**src/rtl/cpu6502_int_ctl_pkg.sv**
```systemverilog
// rtl/cpu6502_int_ctl_pkg.sv - shared encodings and vector defaults for the interrupt sequencer
package cpu6502_int_ctl_pkg;

  typedef enum logic [1:0] {
    ICTL_RST  = 2'd0,
    ICTL_IDLE = 2'd1,
    ICTL_INT  = 2'd2,
    ICTL_VHI  = 2'd3
  } ictl_state_e;

  localparam logic [7:0] VEC_NMI_DEF = 8'hFA;
  localparam logic [7:0] VEC_RST_DEF = 8'hFC;
  localparam logic [7:0] VEC_IRQ_DEF = 8'hFE;

  // Position of B in reg_p; the pushed copy comes from b_flag.
  localparam int PF_B = 4;

  function automatic logic [7:0] pick_vector(input logic nmi_sel,
                                             input logic [7:0] vec_nmi,
                                             input logic [7:0] vec_irq);
    return nmi_sel ? vec_nmi : vec_irq;
  endfunction

endpackage

```
**src/rtl/cpu6502_sync.sv**
```systemverilog
// rtl/cpu6502_sync.sv - N-stage pin synchroniser, pass-through when STAGES is 0
module cpu6502_sync #(
  parameter int STAGES = 2
) (
  input  logic clk,
  input  logic reset,
  input  logic d,
  output logic q
);

  generate
    if (STAGES == 0) begin : g_bypass
      logic unused_bypass;
      assign unused_bypass = clk ^ reset;
      assign q = d;
    end else begin : g_chain
      logic [STAGES-1:0] sr;
      always_ff @(posedge clk) begin
        if (reset) begin
          sr <= '0;
        end else begin
          sr[0] <= d;
          for (int i = 1; i < STAGES; i++) sr[i] <= sr[i-1];
        end
      end
      assign q = sr[STAGES-1];
    end
  endgenerate

endmodule

```
**src/rtl/cpu6502_int_ctl.sv**
```systemverilog
// rtl/cpu6502_int_ctl.sv - NMI/IRQ/reset sequencer: forces BRK, holds PC, supplies vector and B bit
module cpu6502_int_ctl
  import cpu6502_int_ctl_pkg::*;
#(
  parameter int         SYNC_STAGES = 2,
  parameter logic [7:0] VEC_NMI     = VEC_NMI_DEF,
  parameter logic [7:0] VEC_RST     = VEC_RST_DEF,
  parameter logic [7:0] VEC_IRQ     = VEC_IRQ_DEF
) (
  input  logic       clk,
  input  logic       reset,
  input  logic       nmi,
  input  logic       irq,
  input  logic       ready,
  input  logic       last_cyc,
  input  logic       i_flag,
  input  logic       vec_fetch,
  output logic       force_brk,
  output logic       pc_hold,
  output logic       wr_inhibit,
  output logic       b_flag,
  output logic [7:0] vector_lo,
  output logic       set_i,
  output logic       nmi_pending,
  output logic       irq_pending
);

  logic        nmi_s, irq_s, nmi_prev, nmi_latch, nmi_edge, vf_en, nmi_sel;
  logic        vhi_wr, vhi_b;
  logic [7:0]  vec_hold;
  ictl_state_e state;

  cpu6502_sync #(.STAGES(SYNC_STAGES)) u_sync_nmi (
    .clk(clk), .reset(reset), .d(nmi), .q(nmi_s)
  );

  cpu6502_sync #(.STAGES(SYNC_STAGES)) u_sync_irq (
    .clk(clk), .reset(reset), .d(irq), .q(irq_s)
  );

  assign vf_en       = vec_fetch & ready;
  assign nmi_edge    = nmi_s & ~nmi_prev;
  assign irq_pending = irq_s & ~i_flag;
  assign nmi_pending = nmi_latch;
  assign set_i       = vf_en;
  // The NMI vector is only ever live in IDLE (software BRK) and INT.
  assign nmi_sel     = nmi_latch & ((state == ICTL_IDLE) | (state == ICTL_INT));

  always_ff @(posedge clk) begin
    nmi_prev <= nmi_s;
  end

  always_ff @(posedge clk) begin
    if (reset) begin
      nmi_latch <= 1'b0;
    end else if (nmi_edge) begin
      nmi_latch <= 1'b1;
    end else if (vf_en && nmi_sel) begin
      nmi_latch <= 1'b0;
    end
  end

  always_ff @(posedge clk) begin
    if (reset) begin
      state    <= ICTL_RST;
      vec_hold <= VEC_RST;
      vhi_wr   <= 1'b1;
      vhi_b    <= 1'b0;
    end else if (ready) begin
      if (vec_fetch) begin
        vec_hold <= vector_lo;
        vhi_wr   <= wr_inhibit;
        vhi_b    <= b_flag;
      end
      case (state)
        ICTL_RST:  if (vec_fetch) state <= ICTL_VHI;
        ICTL_IDLE: if (last_cyc && (nmi_latch || irq_pending)) state <= ICTL_INT;
        ICTL_INT:  if (vec_fetch) state <= ICTL_VHI;
        default:   state <= ICTL_IDLE;
      endcase
    end
  end

  always_comb begin
    force_brk  = 1'b0;
    pc_hold    = 1'b0;
    wr_inhibit = 1'b0;
    b_flag     = 1'b1;
    vector_lo  = pick_vector(nmi_latch, VEC_NMI, VEC_IRQ);
    case (state)
      ICTL_RST: begin
        force_brk  = 1'b1;
        pc_hold    = 1'b1;
        wr_inhibit = 1'b1;
        b_flag     = 1'b0;
        vector_lo  = VEC_RST;
      end
      ICTL_INT: begin
        force_brk = 1'b1;
        pc_hold   = 1'b1;
        b_flag    = 1'b0;
      end
      ICTL_VHI: begin
        pc_hold    = 1'b1;
        wr_inhibit = vhi_wr;
        b_flag     = vhi_b;
        vector_lo  = vec_hold;
      end
      default: ;
    endcase
  end

endmodule

```
**config.mk**
```make
export PLATFORM = asap7
export DESIGN_NAME = cpu6502_int_ctl
export DESIGN_NICKNAME = d
export VERILOG_FILES = /design/src/rtl/cpu6502_int_ctl_pkg.sv /design/src/rtl/cpu6502_sync.sv /design/src/rtl/cpu6502_int_ctl.sv
export SDC_FILE = /design/constraint.sdc
export NUM_CORES = 1
export LEC_CHECK = 0
export ABC_AREA = 1
export BUFFER_PORTS_ARGS = -buffer_cell BUFx2_ASAP7_75t_R
export CAP_MARGIN = 5
export CORE_MARGIN = 0.75
export CORE_UTILIZATION = 55
export CORNER = TC
export DETAILED_ROUTE_END_ITERATION = 10
export GPL_ROUTABILITY_DRIVEN = 0
export HOLD_SLACK_MARGIN = 10.0
export PLACE_DENSITY = 0.89
export REMOVE_ABC_BUFFERS = 1
export SYNTH_ARGS = -nofsm -noshare
export SYNTH_HDL_FRONTEND = slang
export SYNTH_SLANG_ARGS = --single-unit
```
**constraint.sdc**
```tcl
# times in ps, capacitances in fF
create_clock -name clk -period 550 [get_ports clk]
set_input_delay 82.5 -clock clk [delete_from_list [all_inputs] [get_ports clk]]
set_output_delay 82.5 -clock clk [all_outputs]
set_load 3 [all_outputs]
```
**asap7_excerpts/config.mk**
```make
# Some lines of asap7/config.mk
# The design's config.mk overrides what is set with ?=.
export DONT_USE_CELLS          = *x1p*_ASAP7* *xp*_ASAP7*
export DONT_USE_CELLS          += SDF* ICG*
export IO_PLACER_H             ?= M4
export IO_PLACER_V             ?= M5
export MIN_ROUTING_LAYER       ?= M2
export MIN_CLK_ROUTING_LAYER   ?= M4
export MAX_ROUTING_LAYER       ?= M7
```
**asap7_excerpts/tech.lef**
```lef
# Some lines of asap7/lef/asap7_tech_1x_201209.lef
LAYER M1
  TYPE ROUTING ;
  DIRECTION VERTICAL ;
  PITCH 0.036 ;
  WIDTH 0.018 ;
END M1
LAYER M2
  TYPE ROUTING ;
  DIRECTION HORIZONTAL ;
  WIDTH 0.018 ;
  PITCH 0.045 0.036 ;
END M2
LAYER M3
  TYPE ROUTING ;
  DIRECTION VERTICAL ;
  PITCH 0.036 ;
  WIDTH 0.018 ;
END M3
LAYER M4
  TYPE ROUTING ;
  DIRECTION HORIZONTAL ;
  PITCH 0.048 ;
  WIDTH 0.024 ;
END M4
LAYER M5
  TYPE ROUTING ;
  DIRECTION VERTICAL ;
  PITCH 0.048 ;
  WIDTH 0.024 ;
END M5
LAYER M6
  TYPE ROUTING ;
  DIRECTION HORIZONTAL ;
  PITCH 0.064 ;
  WIDTH 0.032 ;
END M6
LAYER M7
  TYPE ROUTING ;
  DIRECTION VERTICAL ;
  PITCH 0.064 ;
  WIDTH 0.032 ;
  TYPE ROUTING ;
  DIRECTION VERTICAL ;
END M7
# Some lines of asap7/lef/asap7sc7p5t_28_R_1x_220121a.lef
SITE asap7sc7p5t
  CLASS CORE ;
  SIZE 0.054 BY 0.270 ;
END asap7sc7p5t
```
**asap7_excerpts/setRC.tcl**
```tcl
# Some lines of asap7/setRC.tcl
# Resistance in kohm and capacitance in fF, per um of wire. Final timing uses extracted values instead.
set_layer_rc -layer M2 -resistance 4.62311E-02 -capacitance 1.84542E-01
set_layer_rc -layer M3 -resistance 3.63251E-02 -capacitance 1.53955E-01
set_layer_rc -layer M4 -resistance 2.03083E-02 -capacitance 1.89434E-01
set_layer_rc -layer M5 -resistance 1.93005E-02 -capacitance 1.71593E-01
set_layer_rc -layer M6 -resistance 1.18619E-02 -capacitance 1.76146E-01
set_layer_rc -layer M7 -resistance 1.25311E-02 -capacitance 1.47030E-01
set_wire_rc -signal -resistance 3.23151E-02 -capacitance 1.73323E-01
set_wire_rc -clock -resistance 5.13971E-02 -capacitance 1.44549E-01
```
**asap7_excerpts/cells.lib**
```liberty
/* Parts of the Liberty data used for synthesis and timing (excerpt, values as in the source). It
   holds, for a selection of cell families, the type with the most total area after synthesis of run
   1. It also covers part of the worst setup path after synthesis of run 1. Delay tables are given
   for some arcs of that path, cut to the rows and columns near its slews and loads. Of an arc's
   conditions, only those that set its delay on the path are kept. Units and nominal conditions, the
   same in each file, are given once. Everything else is left out. */
/* asap7/lib/NLDM/asap7sc7p5t_AO_RVT_TT_nldm_211120.lib.gz */
library (asap7sc7p5t_AO_RVT_TT_nldm_211120) {
  delay_model : table_lookup;
  capacitive_load_unit (1,ff);
  leakage_power_unit : "1pW";
  time_unit : "1ps";
  voltage_unit : "1V";
  nom_temperature : 25;
  nom_voltage : 0.7;
  operating_conditions (PVT_0P7V_25C) {
    process : 1;
    temperature : 25;
    voltage : 0.7;
  }
  lu_table_template (delay_template_7x7_x1) {
    variable_1 : input_net_transition;
    variable_2 : total_output_net_capacitance;
  }
  cell (AO21x1_ASAP7_75t_R) {
    area : 0.08748;
    pin (Y) {
      direction : output;
      function : "(A1 * A2) + (B)";
      max_capacitance : 46.08;
      timing () {
        related_pin : "B";
        timing_sense : positive_unate;
        timing_type : combinational;
        when : "(!A1 * A2)";
        cell_fall (delay_template_7x7_x1) {
          index_1 ("20, 40");
          index_2 ("2.88, 5.76");
          values ( \
            "32.9208, 42.6057", \
            "37.433, 47.1668" \
          );
        }
      }
    }
    pin (A1) {
      direction : input;
      capacitance : 0.556025;
    }
    pin (A2) {
      direction : input;
      capacitance : 0.57002;
    }
    pin (B) {
      direction : input;
      capacitance : 0.570737;
    }
  }
}
/* asap7/lib/NLDM/asap7sc7p5t_INVBUF_RVT_TT_nldm_220122.lib.gz */
library (asap7sc7p5t_INVBUF_RVT_TT_nldm_211120) {
  cell (INVx1_ASAP7_75t_R) {
    area : 0.04374;
    leakage_power () {
      value : 51.1588;
    }
    pin (Y) {
      direction : output;
      function : "!A";
      max_capacitance : 46.08;
    }
    pin (A) {
      direction : input;
      capacitance : 0.619928;
    }
  }
}
/* asap7/lib/NLDM/asap7sc7p5t_SEQ_RVT_TT_nldm_220123.lib */
library (asap7sc7p5t_SEQ_RVT_TT_nldm_220123) {
  lu_table_template (delay_template_7x7) {
    variable_1 : input_net_transition;
    variable_2 : total_output_net_capacitance;
  }
  cell (DFFHQNx1_ASAP7_75t_R) {
    area : 0.2916;
    leakage_power () {
      value : 229.737;
    }
    pin (QN) {
      direction : output;
      function : "IQN";
      max_capacitance : 46.08;
      timing () {
        related_pin : "CLK";
        timing_sense : non_unate;
        timing_type : rising_edge;
        cell_rise (delay_template_7x7) {
          index_1 ("5, 10");
          index_2 ("5.76, 11.52");
          values ( \
            "73.0025, 96.6372", \
            "74.7336, 98.3684" \
          );
        }
      }
    }
    pin (CLK) {
      direction : input;
      capacitance : 0.474736;
    }
    pin (D) {
      direction : input;
      capacitance : 0.558822;
    }
    ff (IQN,IQNN) {
      clocked_on : "CLK";
      next_state : "!D";
    }
  }
}
/* asap7/lib/NLDM/asap7sc7p5t_SIMPLE_RVT_TT_nldm_211120.lib.gz */
library (asap7sc7p5t_SIMPLE_RVT_TT_nldm_211120) {
  lu_table_template (delay_template_7x7_x1) {
    variable_1 : input_net_transition;
    variable_2 : total_output_net_capacitance;
  }
  cell (AND2x2_ASAP7_75t_R) {
    area : 0.08748;
    pin (Y) {
      direction : output;
      function : "(A * B)";
      max_capacitance : 92.16;
      timing () {
        related_pin : "B";
        timing_sense : positive_unate;
        timing_type : combinational;
        cell_rise (delay_template_7x7_x1) {
          index_1 ("80, 160");
          index_2 ("1.44, 2.88, 5.76, 11.52");
          values ( \
            "35.9253, 39.6315, 46.0417, 57.8838", \
            "44.7857, 48.6958, 55.1477, 66.9493" \
          );
        }
      }
    }
    pin (A) {
      direction : input;
      capacitance : 0.483326;
    }
    pin (B) {
      direction : input;
      capacitance : 0.526322;
    }
  }
  cell (NAND2x1_ASAP7_75t_R) {
    area : 0.08748;
    leakage_power () {
      value : 91.2355;
    }
    pin (Y) {
      direction : output;
      function : "(!A) + (!B)";
      max_capacitance : 46.08;
    }
    pin (A) {
      direction : input;
      capacitance : 0.990183;
    }
    pin (B) {
      direction : input;
      capacitance : 0.990331;
    }
  }
  cell (NOR2x1_ASAP7_75t_R) {
    area : 0.08748;
    leakage_power () {
      value : 82.0628;
    }
    pin (Y) {
      direction : output;
      function : "(!A * !B)";
      max_capacitance : 46.08;
      timing () {
        related_pin : "B";
        timing_sense : negative_unate;
        timing_type : combinational;
        cell_fall (delay_template_7x7_x1) {
          index_1 ("10, 20, 40");
          index_2 ("0.72, 1.44, 2.88");
          values ( \
            "9.06089, 11.5417, 16.4448", \
            "11.6821, 14.8341, 19.867", \
            "15.2783, 19.5744, 26.2043" \
          );
        }
      }
    }
    pin (A) {
      direction : input;
      capacitance : 1.00136;
    }
    pin (B) {
      direction : input;
      capacitance : 1.01718;
    }
  }
}
```
# ---- After elaboration in Yosys (flattened, before gate mapping)
# Index checks and enable logic that the tools add are counted.
# Widths: inputs -> output; s select.
dict set report classes {
  n_addsub 0
  mul 0
  div 0
  magnitude_cmp 0
  eq_ne 5
  shift 0
  mux 11
  bitwise_logic 7
  reduce_logical 9
}
# op count
set ops {}
lappend ops {{$pmux 8 s2} 1}
lappend ops {{$and 1x1->1} 4}
lappend ops {{$eq 2x2->1 const B} 2}
lappend ops {{$mux 1} 4}
lappend ops {{$mux 2} 2}
lappend ops {{$ne 2x1->1 const B} 2}
lappend ops {{$pmux 1 s2} 2}
lappend ops {{$pmux 2 s2} 1}
lappend ops {{$mux 3} 1}
lappend ops {{$reduce_and 3->1} 1}
lappend ops {{$reduce_or 3->1} 1}
lappend ops {{$eq 2x1->1 const B} 1}
lappend ops {{$logic_and 1x1->1} 2}
lappend ops {{$logic_not 2->1} 1}
lappend ops {{$not 1->1} 2}
lappend ops {{$reduce_and 2->1} 1}
lappend ops {{$reduce_bool 2->1} 1}
lappend ops {{$reduce_or 2->1} 1}
lappend ops {{$logic_or 1x1->1} 1}
lappend ops {{$or 1x1->1} 1}
dict set report word_totals {
  register_bits 18
  latch_bits 0
  ram_bits 0
  rom_bits 0
  in_bits 8
  out_inout_bits 15
  mem_count 0
}

# ---- Depth between registers and ports, before layout
# Gate-level depths: netlist of run 1.
dict set report logic_depth {
  depth_word 6
  mapped_depth 6
  depth_no_buf 6
}

# ---- Hierarchy
# A second synthesis of run 1 with hierarchy kept.
dict set report unflattened {
  hier_cells 91
  hier_area_um2 11.562
}
# mod instances cells_each area_each_um2 seq_area_each_um2
set by_module_without_submodules {}
lappend by_module_without_submodules {cpu6502_int_ctl 1 79 9.608 4.082}
lappend by_module_without_submodules {cpu6502_sync 2 6 0.977 0.583}

# ---- Worst setup path before layout of run 1
# OpenSTA, ideal clock, no wires.
dict set report synth_path {
  path_type {reg2out}
  startpoint {register state[0]}
  endpoint {output vector_lo[1]}
  t_arrival_ps 178.0
  path_slack_ps 289.5
  path_stages_with_launch 4
  n_path_buf 0
  cell_sequence {DFFHQNx1 > AND2x2 > NOR2x1 > AO21x1}
}
dict set report synth_between {
  elab_chain_cells 2
  elab_cells_between_ends 3
  cone_classes {eq/ne (1); mux (1); reduce/logical (1)}
}
# item line
set synth_rtl {}
lappend synth_rtl {{start, declared} cpu6502_int_ctl.sv:31} ;# ictl_state_e state;
lappend synth_rtl {{start signal, assigned} cpu6502_int_ctl.sv:65} ;# state <= ICTL_RST;
lappend synth_rtl {{start signal, assigned} cpu6502_int_ctl.sv:76} ;# ICTL_RST: if (vec_fetch) state <= ICTL_VHI;
lappend synth_rtl {{start signal, assigned} cpu6502_int_ctl.sv:77} ;# ICTL_IDLE: if (last_cyc && (nmi_latch || irq_pending)) state <= ICTL_INT;
lappend synth_rtl {{$eq 2x2->1 / $logic_not 2->1 (equally long branches)} cpu6502_int_ctl.sv:90} ;# case (state)
lappend synth_rtl {{$pmux 8 s2 (*)} cpu6502_int_ctl.sv:90}
lappend synth_rtl {{end, declared} cpu6502_int_ctl.sv:22} ;# output logic [7:0] vector_lo,
# Mark *: on every way between the ends. The rest lies on a longest branch, timed or not.

# ---- Final worst setup path of run 1
# Same ends and word-level chain as after synthesis.

# ---- The excerpt's cells in the synthesized netlist of run 1
# cell_type count total_area_um2
set synth_cells_by_type {}
lappend synth_cells_by_type {DFFHQNx1 18 5.249}
lappend synth_cells_by_type {NAND2x1 10 0.875}
lappend synth_cells_by_type {NOR2x1 8 0.700}
lappend synth_cells_by_type {INVx1 15 0.656}
lappend synth_cells_by_type {AO21x1 6 0.525}
lappend synth_cells_by_type {AND2x2 4 0.350}
lappend synth_cells_by_type {{types not in the excerpt (13)} 29 3.076}
lappend synth_cells_by_type {{all cells} 90 11.431}

# ---- Cell delays on the worst setup path before layout of run 1
# OpenSTA, ideal clock, no wires.
dict set report synth_path_start {
  path_type {reg2out}
  launch_clock_arrival_ps 0.0
}
# cell_type arc edges input_transition_ps load_fF cell_delay_ps
set synth_arcs {}
lappend synth_arcs {DFFHQNx1 CLK->QN rise->rise 0.0 8.30 81.7}
lappend synth_arcs {AND2x2 B->Y rise->rise 81.8 4.23 42.8}
lappend synth_arcs {NOR2x1 B->Y rise->fall 25.2 2.21 19.0}
lappend synth_arcs {AO21x1 B->Y fall->fall 25.2 3.00 34.5}
dict set report synth_path_end {
  t_arrival_ps 178.0
  t_required_ps 467.5
  path_slack_ps 289.5
}

==> results of run 1 <==
[power breakdown]
group | leakage [nW] | switching (W) | internal [W]
registers | 3.96 | 0.00000119 | 0.0000400
clock network | 0.341 | 0.0000123 | 0.00000895
logic | 7.64 | 0.00000849 | 0.00000529
total | 11.9 | 0.0000219 | 0.0000542
[final timing paths]
kind / start / endpoint / slack (ps) / cells past startpoint
max reg2reg: state[0] / nmi_pending / 324 / 5
min reg2reg: u_sync_nmi.g_chain.sr[1] / nmi_prev / 48 / 1
min: u_sync_nmi.g_chain.sr[1] / nmi_prev / 48 / 1
max: state[0] / vector_lo[1] / 207 / 4
[area by class of cell]
class                   count  area share (%)
flip-flops and latches     18            37.1
multi-input cells          51            35.8
repair buffers             22            11.3
inverters                  19            6.80
well taps                  32            6.60
clock buffers               4            2.37
[stage by stage]
| step | worst slack [ps] | instances | hold slack, ps |
|---|---|---|---|
| 4_1_cts | 207 | 146 | 48.0 |
| 3_5_place_dp | 263 | 142 | 47.4 |
| 2_1_floorplan | 275 | 88 | 45.2 |
| 6_report | 207 | 146 | 48.0 |
| 5_1_grt | 199 | 146 | 49.7 |
| 3_3_place_gp | 268 | 142 | 45.8 |
[registers in the layout, indices dropped and copies added, names as in the netlist]
name                   cells
vec_hold                   8
state                      2
u_sync_irq.g_chain.sr      2
u_sync_nmi.g_chain.sr      2
nmi_pending                1
nmi_prev                   1
vhi_b                      1
vhi_wr                     1
[cell families after synthesis]
kind of cell,count (synthesis)
and+or+nand+nor,33
DFF,18
buffers and inverters,21
AOI/OAI and AO/OA,18
[layout by cell type (no fill, tap or decap)]
master | netlist | layout
NOR2x1 | 8 | 8
AOI21x1 | 5 | 5
AND2x2 | 4 | 4
OA21x2 | 1 | 1
AOI22x1 | 1 | 1
NOR2x2 | 2 | 2
OAI21x1 | 5 | 5
DFFHQNx1 | 18 | 18
AND3x1 | 2 | 2
BUFx4f | 0 | 1
INVx5 | 1 | 1
NAND2x1 | 10 | 10
OR3x1 | 5 | 5
AO21x1 | 6 | 6
BUFx2 | 1 | 25
INVx1 | 15 | 15
INVx4 | 1 | 1
INVx2 | 2 | 2
AND2x4 | 2 | 2
[per-layer routing]
metal / wire (um) / part of all wire [%] / vias to the layer above / track usage [%]
M4: 15 / 8.7 / 17 / 2.53
M5: 14 / 8.1 / 0 / 4.39
M2: 64 / 37 / 379 / 12.7
M7: 0 / 0 / - / 0
M6: 0 / 0 / 0 / 0
M1: - / - / 322 / -
M3: 80 / 46 / 40 / 12.3
==> impl_metrics.toml, run 1 <==
[die]
chipHeight_um = 6.06
boundaryPins = 23
fp.dieW_um = 6.06
fp.coreArea_sq_um = 19.6
start_util_pct = 58.3
dieArea_sq_um = 36.7
num_rows = 16

[grt]
grt_pass1_wl_um = 291
grt_max_degree = 14
grt_usage_pct = 6.46
overflow = 0
grt_pass1_vias = 765

[timing]
finalSetupTns_ps = 0
tightest_slew_ps = 67.4
finClkSkew_ps = 3.37
post-route-min-period_ps = 343
rsz0062_at_grt = "false"
setup_viol = 0
max_freq_ghz = 2.91
slew_violations = 0
final-hold-violation-count = 0
fin_crit_sh_pct = 62.4
slew_headroom_pct = 78.9

[drt]
drc = 0
drt-pass1-iter-count = 2
wl_um = 173
wire_per_inst_um = 1.18
drt-initial-drc-count = 29
postRouteAntennaNets = 0
via_per_inst = 5.19
vias = 758

[setup_path]
path_delay_family = "flip-flops"
path_cells = "NOR2x2, NOR2x1, AO21x1, BUFx2"
crit_type = "register to output pin"
cpPeakStageDelay_ps = 82
crit_buf_inv = 1
path_max_fanout = 12
crit_path_start_kind = "register"
crit_slowest_cell = "DFFHQNx1"
end_kind = "output pin"
arrival_ps = 261
cp.required_ps = 468

[status]
status = "finished clean"

[logic_synthesis]
synth_cell_type_count = 19
yosysTopAreaCellShare_pct = 45.9
syn_area_sq_um = 11.4
yosysMostFrequentCell = "DFFHQNx1"
synth_flop_cell = "DFFHQNx1"
synth_commonest_cells = "DFFHQNx1, INVx1, NAND2x1, NOR2x1, AO21x1"
ys_ff_latch = 18
synth-seq-area-share_pct = 45.9
syn_inst = 90
synth_compound_gate_area_share_pct = 17.0
synth_adder_area_share_pct = 0
synth_xor_area_share_pct = 0
syn_area_per_cell_sq_um = 0.127
yosysWarnings = 1
postSynth.asyncResetShare_pct = 0
synth_top_cell_by_area = "DFFHQNx1"
synth_simple_gate_area_share_pct = 27.3
synth_comb_area_leader = "simple AND/OR/NAND/NOR gates"
yosys-top-cells-area = "DFFHQNx1, NAND2x1, NOR2x1"

[cells_and_area]
multiInputGateArea_sq_um = 5.06
fill_cells = 110
diodes = 0
utilization_pct = 72.2
syn_to_final_growth_pct = 23.7
finalNetCount = 123
seqCellArea_sq_um = 5.25
drive_above_1_share_pct = 34.2
finalInstanceArea_sq_um = 14.1

[place]
port_buffers = 22
placed_area_sq_um = 13.8
place_hpwl_um = 136

[job]
drv_cap = 0

[cts]
root_buffer = "BUFx2"
clk_pin_slew_ps = 32
cts_max_level = 1
cts_setup_buffers = 0
cts_inserted_buffers = 3
clock_latency_ps = 45
cts_hold_buf = 0
cts_tree = "built"
clock_sinks = 18
clk_path_buf_depth = 2
cts_resized = 0

[pwr]
p_per_area_nw_per_um2 = 5390
peakVddDrop_uv = 1680
finalPower_w = 0.0000762
leakagePower_nw = 11.9

[hold_path]
min_path_type = "register to register"
No activity file was read; power rests on OpenSTA's default activity.
==> run 2: changes to the inputs <==
CORE_UTILIZATION = 47   (was 55)
PLACE_DENSITY = 0.82   (was 0.89)
clock period = 280 ps   (was 550 ps; I/O delays follow)
==> impl_metrics.toml, run 2 (same netlist as run 1, synthesis figures left out) <==
[cells_and_area]
syn_to_final_growth_pct = 28.4
final_common_cell = "BUFx2"
largest_reg_flops = 8
fill_cells = 153
diodes = 0
top_register = "vec_hold"
finalNetCount = 128
final_cell_mix = "BUFx2, DFFHQNx1, INVx1"
drive_above_1_share_pct = 37.8

[cts]
root_buffer = "BUFx2"
cts_inserted_buffers = 3
clock_sinks = 18
cts_tree = "built"
clock_latency_ps = 45
clk_path_buf_depth = 2
cts_max_level = 1
clk_pin_slew_ps = 31

[timing]
final-hold-violation-count = 0
finalSetupTns_ps = 0
tightest_slew_ps = 60.7
post-route-min-period_ps = 268
slew_violations = 0
fin_hold_ws_ps = 24.7
setup_viol = 0
rsz0062_at_grt = "false"
max_freq_ghz = 3.74
slew_headroom_pct = 81.0
finClkSkew_ps = 3.56
fin_crit_sh_pct = 95.6

[pwr]
peakVddDrop_uv = 4260
leakagePower_nw = 12.6
p_int_w = 0.000108
p_seq_share_pct = 53.5
pwr-share-clk_pct = 27.1
switching_power_w = 0.0000429
p_comb_share_pct = 19.4
swShare_pct = 28.4
p_per_area_nw_per_um2 = 10300

[setup_path]
arrival_ps = 226
end_kind = "output pin"
crit_type = "register to output pin"
cp.required_ps = 238
path_max_fanout = 8
crit_path_start_kind = "register"

[place]
port_buffers = 22
place_hpwl_um = 144

[drt]
wl_um = 182
via_per_inst = 5.18
wl_m3_um = 82
wire_per_inst_um = 1.17
vias = 803
drt-pass1-iter-count = 1
drc = 0
wl_m4_um = 19
wl_m2_um = 74
postRouteAntennaNets = 0
drt-initial-drc-count = 0

[job]
drv_cap = 0

[die]
dieArea_sq_um = 41.4
boundaryPins = 23
fp.coreArea_sq_um = 23.9
fp.dieW_um = 6.43
start_util_pct = 47.9
num_rows = 18
chipHeight_um = 6.43

[status]
status = "finished clean"

[grt]
grt_pass1_wl_um = 304
grt_usage_pct = 5.77
overflow = 0
grt_max_degree = 14
grt_pass1_vias = 764

[hold_path]
min_path_type = "input port to register"
[run 2: area by class of cell]
cell class | count | area, sq um | share of cell area [%]
Timing Repair Buffer | 27 | 2.01 | 13.7
Clock buffer | 4 | 0.335 | 2.28
Sequential cell | 18 | 5.26 | 35.8
Tap cell | 36 | 1.05 | 7.15
Multi-Input combinational cell | 51 | 5.06 | 34.5
Inverter | 19 | 0.962 | 6.55
[run 2: path summary, 6_finish.rpt]
| kind | start | endpoint | slack [ps] | cells past startpoint |
|---|---|---|---|---|
| worst max-delay path | state[0] | vector_lo[0] | 12 | 4 |
| worst min-delay path | reset | state[0] | 25 | 2 |
| worst max register to register | state[1] | vec_hold[2] | 65 | 6 |
| worst min register to register | u_sync_nmi.g_chain.sr[1] | nmi_prev | 46 | 1 |
[run 2: critical path, stage by stage, from the launching register on]
cell and delay [ps]:
DFFHQNx2 75, NOR2x2 23, BUFx3 33, AND2x2 25, BUFx2 22
[run 2: power by group through the flow]
stage,Sequential (W),Combinational (W),Clock (W)
floorplan,0.0000843,0.0000190,0
detailed placement,0.0000842,0.0000275,0
finish,0.0000808,0.0000293,0.0000409
global placement,0.0000841,0.0000272,0
global route,0.0000809,0.0000308,0.0000438
CTS,0.0000811,0.0000276,0.0000414
[run 2: layer usage]
metal	track usage (%)	vias up	share of wire [%]
M1	-	332	-
M2	12.2	420	41
M3	10.9	42	45
M4	2.75	9	10
M5	2.54	0	3.3
M6	0	0	0
M7	0	-	0
[run 2: per-stage QoR]
step / instances / setup WS (ps) / cell area, sq um / total power (W) / utilization [%]
floorplan: 88 / 45.0 / 11.3 / 0.000103 / -
global placement: 147 / 53.8 / 14.0 / 0.000111 / 58.7
detailed placement: 147 / 48.4 / 14.0 / 0.000112 / 58.7
CTS: 151 / 3.15 / 14.4 / 0.000150 / 60.1
global route: 155 / 4.36 / 14.7 / 0.000156 / 61.5
finish: 155 / 12.3 / 14.7 / 0.000151 / 61.5
[run 2: repair_timing]
item | CTS | global route
hold endpoints to repair | 0 | 2
setup buffers | 0 | 2
endpoints found under the setup margin | 3 | 3
hold buffers | 0 | 2
gates resized for setup | 1 | 0
==> run 3: changes to the inputs <==
CORE_UTILIZATION = 51   (was 47)
PLACE_DENSITY = 0.84   (was 0.82)
RECOVER_POWER = 25   (was not set)
clock period = 305 ps   (was 280 ps; I/O delays follow)
==> impl_metrics.toml, run 3 (same netlist as run 1, synthesis figures left out) <==
[place]
port_buffers = 22
place_hpwl_um = 137
dp.cells = 144

[cells_and_area]
top_register = "vec_hold"
diodes = 0
drive_above_1_share_pct = 34.8
final_cell_mix = "BUFx2, DFFHQNx1, INVx1"
finalNetCount = 125
utilization_pct = 65.9
final_common_cell = "BUFx2"
final_cells = 149
largest_reg_flops = 8
syn_to_final_growth_pct = 24.2
fill_cells = 115

[grt]
overflow = 0
grt_usage_pct = 6.18
grt_pass1_vias = 750
grt_max_degree = 14
grt_pass1_wl_um = 285

[cts]
cts_hold_buf = 0
clk_pin_slew_ps = 28
cts_inserted_buffers = 3
clk_path_buf_depth = 2
root_buffer = "BUFx2"
cts_tree = "built"
clock_sinks = 18
clock_latency_ps = 44
cts_max_level = 1

[setup_path]
cp.required_ps = 259
crit_path_start_kind = "register"
crit_type = "register to output pin"
path_max_fanout = 8
arrival_ps = 239
end_kind = "output pin"

[drt]
postRouteAntennaNets = 0
wl_um = 174
drt-pass1-iter-count = 2
wl_m4_um = 13
wl_m2_um = 65
wl_m3_um = 83
drc = 0
wire_per_inst_um = 1.17
via_per_inst = 4.95
vias = 737
drt-initial-drc-count = 8

[timing]
slew_violations = 0
finClkSkew_ps = 3.52
rsz0062_at_grt = "false"
slew_headroom_pct = 79.3
post-route-min-period_ps = 285
final-hold-violation-count = 0
setup_viol = 0
max_freq_ghz = 3.51
tightest_slew_ps = 66.3
finalSetupTns_ps = 0
fin_crit_sh_pct = 93.5

[pwr]
leakagePower_nw = 12.1
p_per_area_nw_per_um2 = 9090
peakVddDrop_uv = 3610

[hold_path]
min_path_type = "input port to register"

[die]
fp.dieW_um = 6.23
start_util_pct = 53.0
fp.coreArea_sq_um = 21.6
num_rows = 17
dieArea_sq_um = 38.9
boundaryPins = 23
chipHeight_um = 6.23

[job]
drv_cap = 0

[status]
status = "finished clean"
[run 3: changes by cell type in the layout (fill, tap and decap cells not counted)]
cell / change
AND2x2: +1
DFFHQNx2: -1
AND2x4: -1
DFFHQNx1: +1
BUFx3: -1
BUFx2: -2
BUFx4f: -1
[run 3: power by group]
group / switching [W] / total (W) / internal (W)
Sequential: 0.00000215 / 0.0000743 / 0.0000722
Clock: 0.0000193 / 0.0000296 / 0.0000103
Combinational: 0.0000154 / 0.0000251 / 0.00000967
[run 3: layout make-up]
cell class	instances	area, sq um	share of cell area (%)
Sequential cell	18	5.25	37.0
Multi-Input combinational cell	51	5.00	35.2
Timing Repair Buffer	24	1.78	12.5
Tap cell	34	0.991	6.98
Inverter	19	0.962	6.78
Clock buffer	3	0.219	1.54
[run 3: path summary, 6_finish.rpt]
path	start	slack [ps]	depth (start not counted)	end
worst max-delay path	state[0]	20	4	wr_inhibit
worst min-delay path	irq	18	2	u_sync_irq.g_chain.sr[0]
worst max register to register	state[0]	71	6	vec_hold[1]
worst min register to register	u_sync_nmi.g_chain.sr[1]	46	1	nmi_prev
[run 3: critical path: stages (launching register included)]
cell and delay, ps:
DFFHQNx1 82, NOR2x2 30, BUFx3 35, AO21x1 25
BUFx2 23
[run 3: metal layers]
layer / global-route usage (%) / vias up / part of all wire, %
M7: 0 / - / 0
M6: 0 / 0 / 0
M5: 3.52 / 0 / 6.3
M4: 2.34 / 18 / 7.5
M3: 12.6 / 28 / 48
M2: 11.9 / 366 / 37
M1: - / 325 / -
[run 3: per-stage QoR]
step | total power (W) | worst slack (ps) | area, sq um | hold slack [ps]
2_1_floorplan | 0.0000949 | 66.3 | 11.3 | 40.5
3_3_place_gp | 0.000102 | 58.4 | 13.9 | 45.8
3_5_place_dp | 0.000102 | 54.6 | 13.9 | 46.3
4_1_cts | 0.000129 | 0.322 | 14.1 | 18.2
5_1_grt | 0.000133 | 11.1 | 14.2 | 16.6
6_report | 0.000129 | 19.9 | 14.2 | 18.3
[run 3: timing repair]
item / 4_1_cts / 5_1_grt
endpoints found under the setup margin: 0 / 2
resized for setup: 0 / 1
setup buffers: 0 / 2
